File: src/rtl/sample_frame_buffer.sv
// Ping-pong frame buffer: serial valid/ready sample input, flattened parallel frame output.
// Optional macro SAMPLE_FRAME_BUFFER_BITREV_EN stores samples in bit-reversed address order.
module sample_frame_buffer #(
    parameter  int N     = 16,
    parameter  int DEPTH = 16,
    localparam int AW    = $clog2(DEPTH)
) (
    input  logic               i_clk,
    input  logic               i_rst_n,
    input  logic [N-1:0]       i_word,
    input  logic               i_valid,
    output logic               o_ready,
    input  logic               i_flush,
    output logic [N*DEPTH-1:0] o_frame,
    output logic               o_frame_valid,
    input  logic               i_frame_ack,
    output logic [AW:0]        o_fill,
    output logic               o_overflow
);

    // Storage address for a write pointer; bit-reversed order feeds a radix-2 DIT FFT directly.
    function automatic logic [AW-1:0] f_addr(input logic [AW-1:0] p);
        logic [AW-1:0] a;
        a = '0;
`ifdef SAMPLE_FRAME_BUFFER_BITREV_EN
        for (int i = 0; i < AW; i++) begin
            a[i] = p[AW-1-i];
        end
`else
        a = p;
`endif
        return a;
    endfunction

    logic [1:0][DEPTH-1:0][N-1:0] r_mem;
    logic [1:0]                   r_full;
    logic                         r_wr_bank;
    logic                         r_rd_bank;
    logic [AW-1:0]                r_wr_ptr;
    logic                         r_overflow;

    logic w_accept;
    logic w_ack;
    logic w_last;

    assign o_ready       = ~r_full[r_wr_bank];
    assign o_frame_valid = r_full[r_rd_bank];
    assign o_frame       = r_mem[r_rd_bank];
    assign o_fill        = {1'b0, r_wr_ptr};
    assign o_overflow    = r_overflow;

    assign w_accept = i_valid & o_ready;
    assign w_ack    = i_frame_ack & o_frame_valid;
    assign w_last   = (r_wr_ptr == AW'(DEPTH - 1));

    // Sample storage; flush leaves contents untouched.
    always_ff @(posedge i_clk or negedge i_rst_n) begin
        if (!i_rst_n) begin
            r_mem <= '0;
        end else if (w_accept && !i_flush) begin
            r_mem[r_wr_bank][f_addr(r_wr_ptr)] <= i_word;
        end else begin
            r_mem <= r_mem;
        end
    end

    // Bank status, pointers and sticky overflow. The write bank is always EMPTY and the
    // ack bank always FULL, so a final write and an ack never touch the same status bit.
    always_ff @(posedge i_clk or negedge i_rst_n) begin
        if (!i_rst_n) begin
            r_full     <= 2'b00;
            r_wr_bank  <= 1'b0;
            r_rd_bank  <= 1'b0;
            r_wr_ptr   <= '0;
            r_overflow <= 1'b0;
        end else if (i_flush) begin
            r_full     <= 2'b00;
            r_wr_bank  <= 1'b0;
            r_rd_bank  <= 1'b0;
            r_wr_ptr   <= '0;
            r_overflow <= 1'b0;
        end else begin
            if (w_accept) begin
                if (w_last) begin
                    r_full[r_wr_bank] <= 1'b1;
                    r_wr_bank         <= ~r_wr_bank;
                    r_wr_ptr          <= '0;
                end else begin
                    r_wr_ptr <= r_wr_ptr + AW'(1);
                end
            end
            if (w_ack) begin
                r_full[r_rd_bank] <= 1'b0;
                r_rd_bank         <= ~r_rd_bank;
            end
            if (i_valid && !o_ready) begin
                r_overflow <= 1'b1;
            end
        end
    end

endmodule

File: config.mk
export PLATFORM = ihp-sg13g2
export DESIGN_NAME = sample_frame_buffer
export DESIGN_NICKNAME = d
export VERILOG_FILES = /design/src/rtl/sample_frame_buffer.sv
export SDC_FILE = /design/constraint.sdc
export NUM_CORES = 1
export LEC_CHECK = 0
export ABC_CLOCK_PERIOD_IN_PS = 3200
export BUFFER_PORTS_ARGS = -buffer_cell sg13g2_buf_2
export CORE_UTILIZATION = 63
export DETAILED_ROUTE_END_ITERATION = 7
export GPL_TIMING_DRIVEN = 1
export HOLD_SLACK_MARGIN = 0.02
export PLACE_DENSITY = 0.88
export SYNTH_ARGS = -nofsm -noshare
export SYNTH_HDL_FRONTEND = slang
export SYNTH_SLANG_ARGS = --single-unit
File: constraint.sdc
create_clock -name i_clk -period 3.2 [get_ports i_clk]
set_input_delay 0.32 -clock i_clk [delete_from_list [all_inputs] [get_ports i_clk]]
set_output_delay 0.32 -clock i_clk [all_outputs]
set_load 0.01 [all_outputs]
-- Word level (Yosys, flattened, before mapping)
Index checks and enable logic that the tools add are counted.
- flip-flop bits (word level): 521
- bits in latches: 0
- memory bits (writable): 0
- ROM bits: 0
- input bits: 21
- word-level logic and storage cells: 94
- memories: 0
- add/subtract/negate cells: 1
- multipliers: 0
- div/mod/pow operators: 0
- order comparisons: 6
- eq/ne operators: 1
- shifts and indexed selects: 0
- muxes and demuxes: 30
- bitwise operators: 8
- reduce and logical (&&, ||, !) cells: 11
- operators with widths (kind ; number):
    $mux W256 ; 3
    $bwmux W512 ; 1
    $demux W256 S1 ; 1
    $demux W16 S4 ; 1
    $mux W16 ; 1
    $mux W1 ; 13
    $mux W4 ; 3
    $mux W2 ; 5
    $reduce_bool A2 Y1 ; 4
    $logic_and A1 B1 Y1 ; 5
    $lt A4 B5 Y1 const B ; 1
    $add A4 B1 Y4 const B ; 1
    $eq A4 B4 Y1 const B ; 1
    $ge A4 B1 Y1 const B ; 1
    $lt A1 B2 Y1 const B ; 2
    $not A1 Y1 ; 3
    $and A1 B1 Y1 ; 2
    $and A2 B2 Y2 ; 1
    $demux W1 S1 ; 2
    $ge A1 B1 Y1 const B ; 2
    $not A2 Y2 ; 1
    $or A2 B2 Y2 ; 1
    $reduce_and A2 Y1 ; 1
    $logic_not A1 Y1 ; 1

-- Logic depth before layout (Yosys ltp)
- depth after elaboration: 11
- depth in mapped cells: 8
- mapped depth without buffers: 3

-- Worst setup path before layout
OpenSTA, ideal clock, no wires.
- path type: input to register
- start: input port i_valid
- end: register r_mem[309] in the netlist's numbering
- library setup time: 0.122 ns
- data arrival time: 1.112 ns
- setup slack: 1.966 ns
- stages on the path: 8
- buffers on the path: 5
- path through: buf_8 > nand3b_1 > buf_4 > buf_16 > nor4_2 > buf_8 > buf_16 > mux2_1
- word-level cells in the longest chain between the ends: 2
- RTL lines (element ; line ; RTL):
    start, declared ; 11 ; input logic i_valid,
    $and A1 B1 Y1 ; 52 ; assign w_accept = i_valid & o_ready;
    $logic_and A1 B1 Y1 ; 60 ; end else if (w_accept && !i_flush) begin
    end signal, assigned by index ; 61 ; r_mem[r_wr_bank][f_addr(r_wr_ptr)] <= i_word;
    end signal, assigned ; 63 ; r_mem <= r_mem;
    end, declared ; 35 ; logic [1:0][DEPTH-1:0][N-1:0] r_mem;
Every way passes these cells.
A chain may end at the register's enable or synchronous reset.

-- Worst setup path after layout
- start: register r_rd_bank
- end: output port o_frame[72]
- word-level cells in the longest chain between the ends: 2
- RTL lines (element ; line ; RTL):
    start, declared ; 38 ; logic r_rd_bank;
    start signal, assigned ; 94 ; r_rd_bank <= ~r_rd_bank;
    $mux W256 (not written as such) (2 in series) ; 48 ; assign o_frame = r_mem[r_rd_bank];
    end, declared ; 14 ; output logic [N*DEPTH-1:0] o_frame,
Every way passes these cells. The select of a mux whose other input is x is not followed.

==> reports/metrics.csv <==
stage;metric;value;unit
clock_network;# clock sinks;521;
timing;Final Cycle Share;0.7112;
timing;worst relative slew slack;0.6810;
synthesis;number of synthesized register bits;521;
setup_path;WP data arrival;1.96;ns
global_route;number of global-route vias before repair;15610;
power_and_ir_drop;Lkg Pwr;1626;nW
die;Tapcell Cnt;0;
die;Die Span Y;297.3;um
route;Via density;7.068;
synthesis;most frequent cell after synthesis;mux2_1;
route;Routed Antenna Nets;0;
synthesis;Mapped Area;0.04335;mm2
route;wire length on Metal2;45.81;mm
die;die width;297.3;um
synthesis;Seq/Total Area, Yosys;0.5888;
clock_network;CTS Hold Buffers Added;0;
clock_network;TritonCTS clock tree;done;
setup_path;Worst R2R Setup Slack;1.17;ns
status;failing checks;max-fanout violations;
timing;# setup viols final;0;
clock_network;Num CTS Buffers;83;
place;Placed Area;0.04518;mm2
setup_path;Crit Path Max Fanout;8;
timing;fmax;439.4;MHz
clock_network;Resized cells post-CTS;0;
place;GP Congestion;0.5382;
route;initial DRC count;899;
global_route;antenna violations before repair;0;
global_route;largest net degree at the start of global routing;17;
synthesis;Synth Area per Inst;27.70;um2
setup_path;CP Capture Type;output pin;
synthesis;most instantiated cells after synthesis;mux2_1 (771), dfrbpq_1 (521), buf_1 (89);
clock_network;post-CTS setup buffer count;0;
route;Vias;14390;
route;drt pass-1 iters;5;
timing;Period minus WS final;2.276;ns
timing;Slew Viols, Final;0;
timing;final worst slack;0.9242;ns
layout;final instance area;0.04961;mm2
place;I/O Buffers;283;
layout;nets;2043;
timing;Least-Margin Pin Slew;0.7999;ns
synthesis;Syn Nets;1586;
global_route;first-pass GRT wire length;127.7;mm
power_and_ir_drop;Design Power;16.46;mW
clock_network;CTS max path bufs;3;
route;WL per Instance;42.20;um
synthesis;Ys Warns;1;
power_and_ir_drop;Peak VDD IR;10.53;mV
timing;worst hold slack;0.1016;ns
clock_network;clk slew on worst S/H paths;0.02;ns
layout;Area Overhead vs Synth;14.44;%
setup_path;CP Data Required Time;2.88;ns
status;outcome;finished, violations left;
timing;max-fanout violation count;1;
setup_path;Worst setup SP type;register;
layout;n_diodes;0;
layout;share of layout cells above drive strength 1;0.2028;
timing;Final TNS setup;0;ns
die;I/O pin cnt;285;
route;final wirelength;85.92;mm
synthesis;Distinct cells, synth;32;
die;core area;0.06823;mm2
die;Starting Density;0.6353;
synthesis;Synth top area share;0.5888;
timing;final setup skew;0.005178;ns
die;die footprint;0.08839;mm2
timing;Final Hold Viols;0;
global_route;gr usage total;0.1249;
layout;fill count;2419;
route;WL Metal4;1.828;mm
setup_path;crit path kind;register to output pin;
synthesis;Mapped Cells;1565;
timing;RSZ-0062 raised after global routing;no;
hold_path;HP Class;primary input to register;
die;standard-cell row count;69;
synthesis;top_reg_cell synth;dfrbpq_1;
clock_network;H-tree Lvls;4;
place;DP Worst Slack;1.020;ns
route;drt drc;0;
global_route;GRT overflow;0;
synthesis;largest area contributor in the netlist;dfrbpq_1;
clock_network;clock latency on the worst-skew pair;0.41;ns
clock_network;Root Driver;buf_8;
power_and_ir_drop;pwr/cell area;331.7;mW/mm2
flow_run;MaxCap Viol Count;0;
route;WL Metal3;38.24;mm
place;DPL Wire Length;63.23;mm
synthesis;top post-synthesis cells by area;dfrbpq_1 (59%), mux2_1 (32%), buf_8 (2.8%);
-- worst max-delay path, cell delays in order (launching register included) --
cell	delay, ns
dfrbpq_1	0.35
buf_8	0.16
buf_1	0.13
buf_1	0.26
buf_1	0.29
mux2_1	0.25
buf_2	0.10
-- power breakdown --
part           switching (mW)  internal, mW
combinational           0.407         0.357
clock                    2.07          4.42
sequential             0.0836          9.12
-- cell families (layout without fill, tap and decap cells) --
logic type,count (synthesis),in the layout,synth area share
multiplexers,771,771,0.3227
AND/OR/NAND/NOR,72,72,0.02181
other,1,1,0.0001674
AO/OA/AOI/OAI,8,8,0.001966
flip-flops,521,521,0.5888
buffers and inverters,192,663,0.06450
-- path summary, 6_finish.rpt --
check                                   startpoint  depth (start not counted)                      to
setup / recovery             r_rd_bank$_DFFE_PN0P_                          6             o_frame[72]
setup reg to reg           r_wr_ptr[1]$_DFFE_PN0P_                          5  r_mem[312]$_DFFE_PN0P_
max in group asynchronous                  i_rst_n                          6   r_mem[60]$_DFFE_PN0P_
hold reg to reg             r_mem[198]$_DFFE_PN0P_                          1  r_mem[198]$_DFFE_PN0P_
hold / removal                         i_frame_ack                          2     r_full[0]$_DFF_PN0_
min in group asynchronous                  i_rst_n                          2  r_mem[444]$_DFFE_PN0P_
-- per-stage QoR --
stage	instances	util
floorplan	1565	-
global placement	1937	0.6621
detailed placement	1937	0.6621
CTS	2036	0.7270
global route	2036	0.7270
finish	2036	0.7270
-- layer usage --
layer | vias to the layer above | GRT usage | part of all wire
Metal5 | - | 0 | 0.00050
Metal4 | 2 | 0.003477 | 0.021
Metal1 | 6917 | - | -
Metal3 | 263 | 0.1969 | 0.45
Metal2 | 7209 | 0.3110 | 0.53
-- area by class of cell --
cell class,instances,area (um2),share of cell area
Multi-Input combinational cell,851,15020,0.3028
Sequential cell,521,25520,0.5145
Clock buffer,98,4424,0.08917
Inverter,5,29.03,0.0005852
Timing Repair Buffer,559,4598,0.09268
Tie cell,1,7.258,0.0001463
Clock inverter,1,5.443,0.0001097
-- flip-flops by register name (all words and copies together), names as in the netlist --
register    count
r_wr_ptr        4
o_overflow      1
r_mem         512
r_wr_bank       1
r_full          2
r_rd_bank       1
-- cell usage in the layout, fill, tap and decap left out, types with 3 or more instances in the layout --
master,instances
a21oi_1,3
buf_1,269
buf_16,97
buf_2,289
dfrbpq_1,521
inv_1,5
mux2_1,771
nand2_1,3
nand2b_1,4
nand3_1,3
nand4_1,11
nor2_1,9
nor2b_1,3
nor2b_2,3
nor4_2,18
or2_1,3
(Power assumes the default switching activity.)
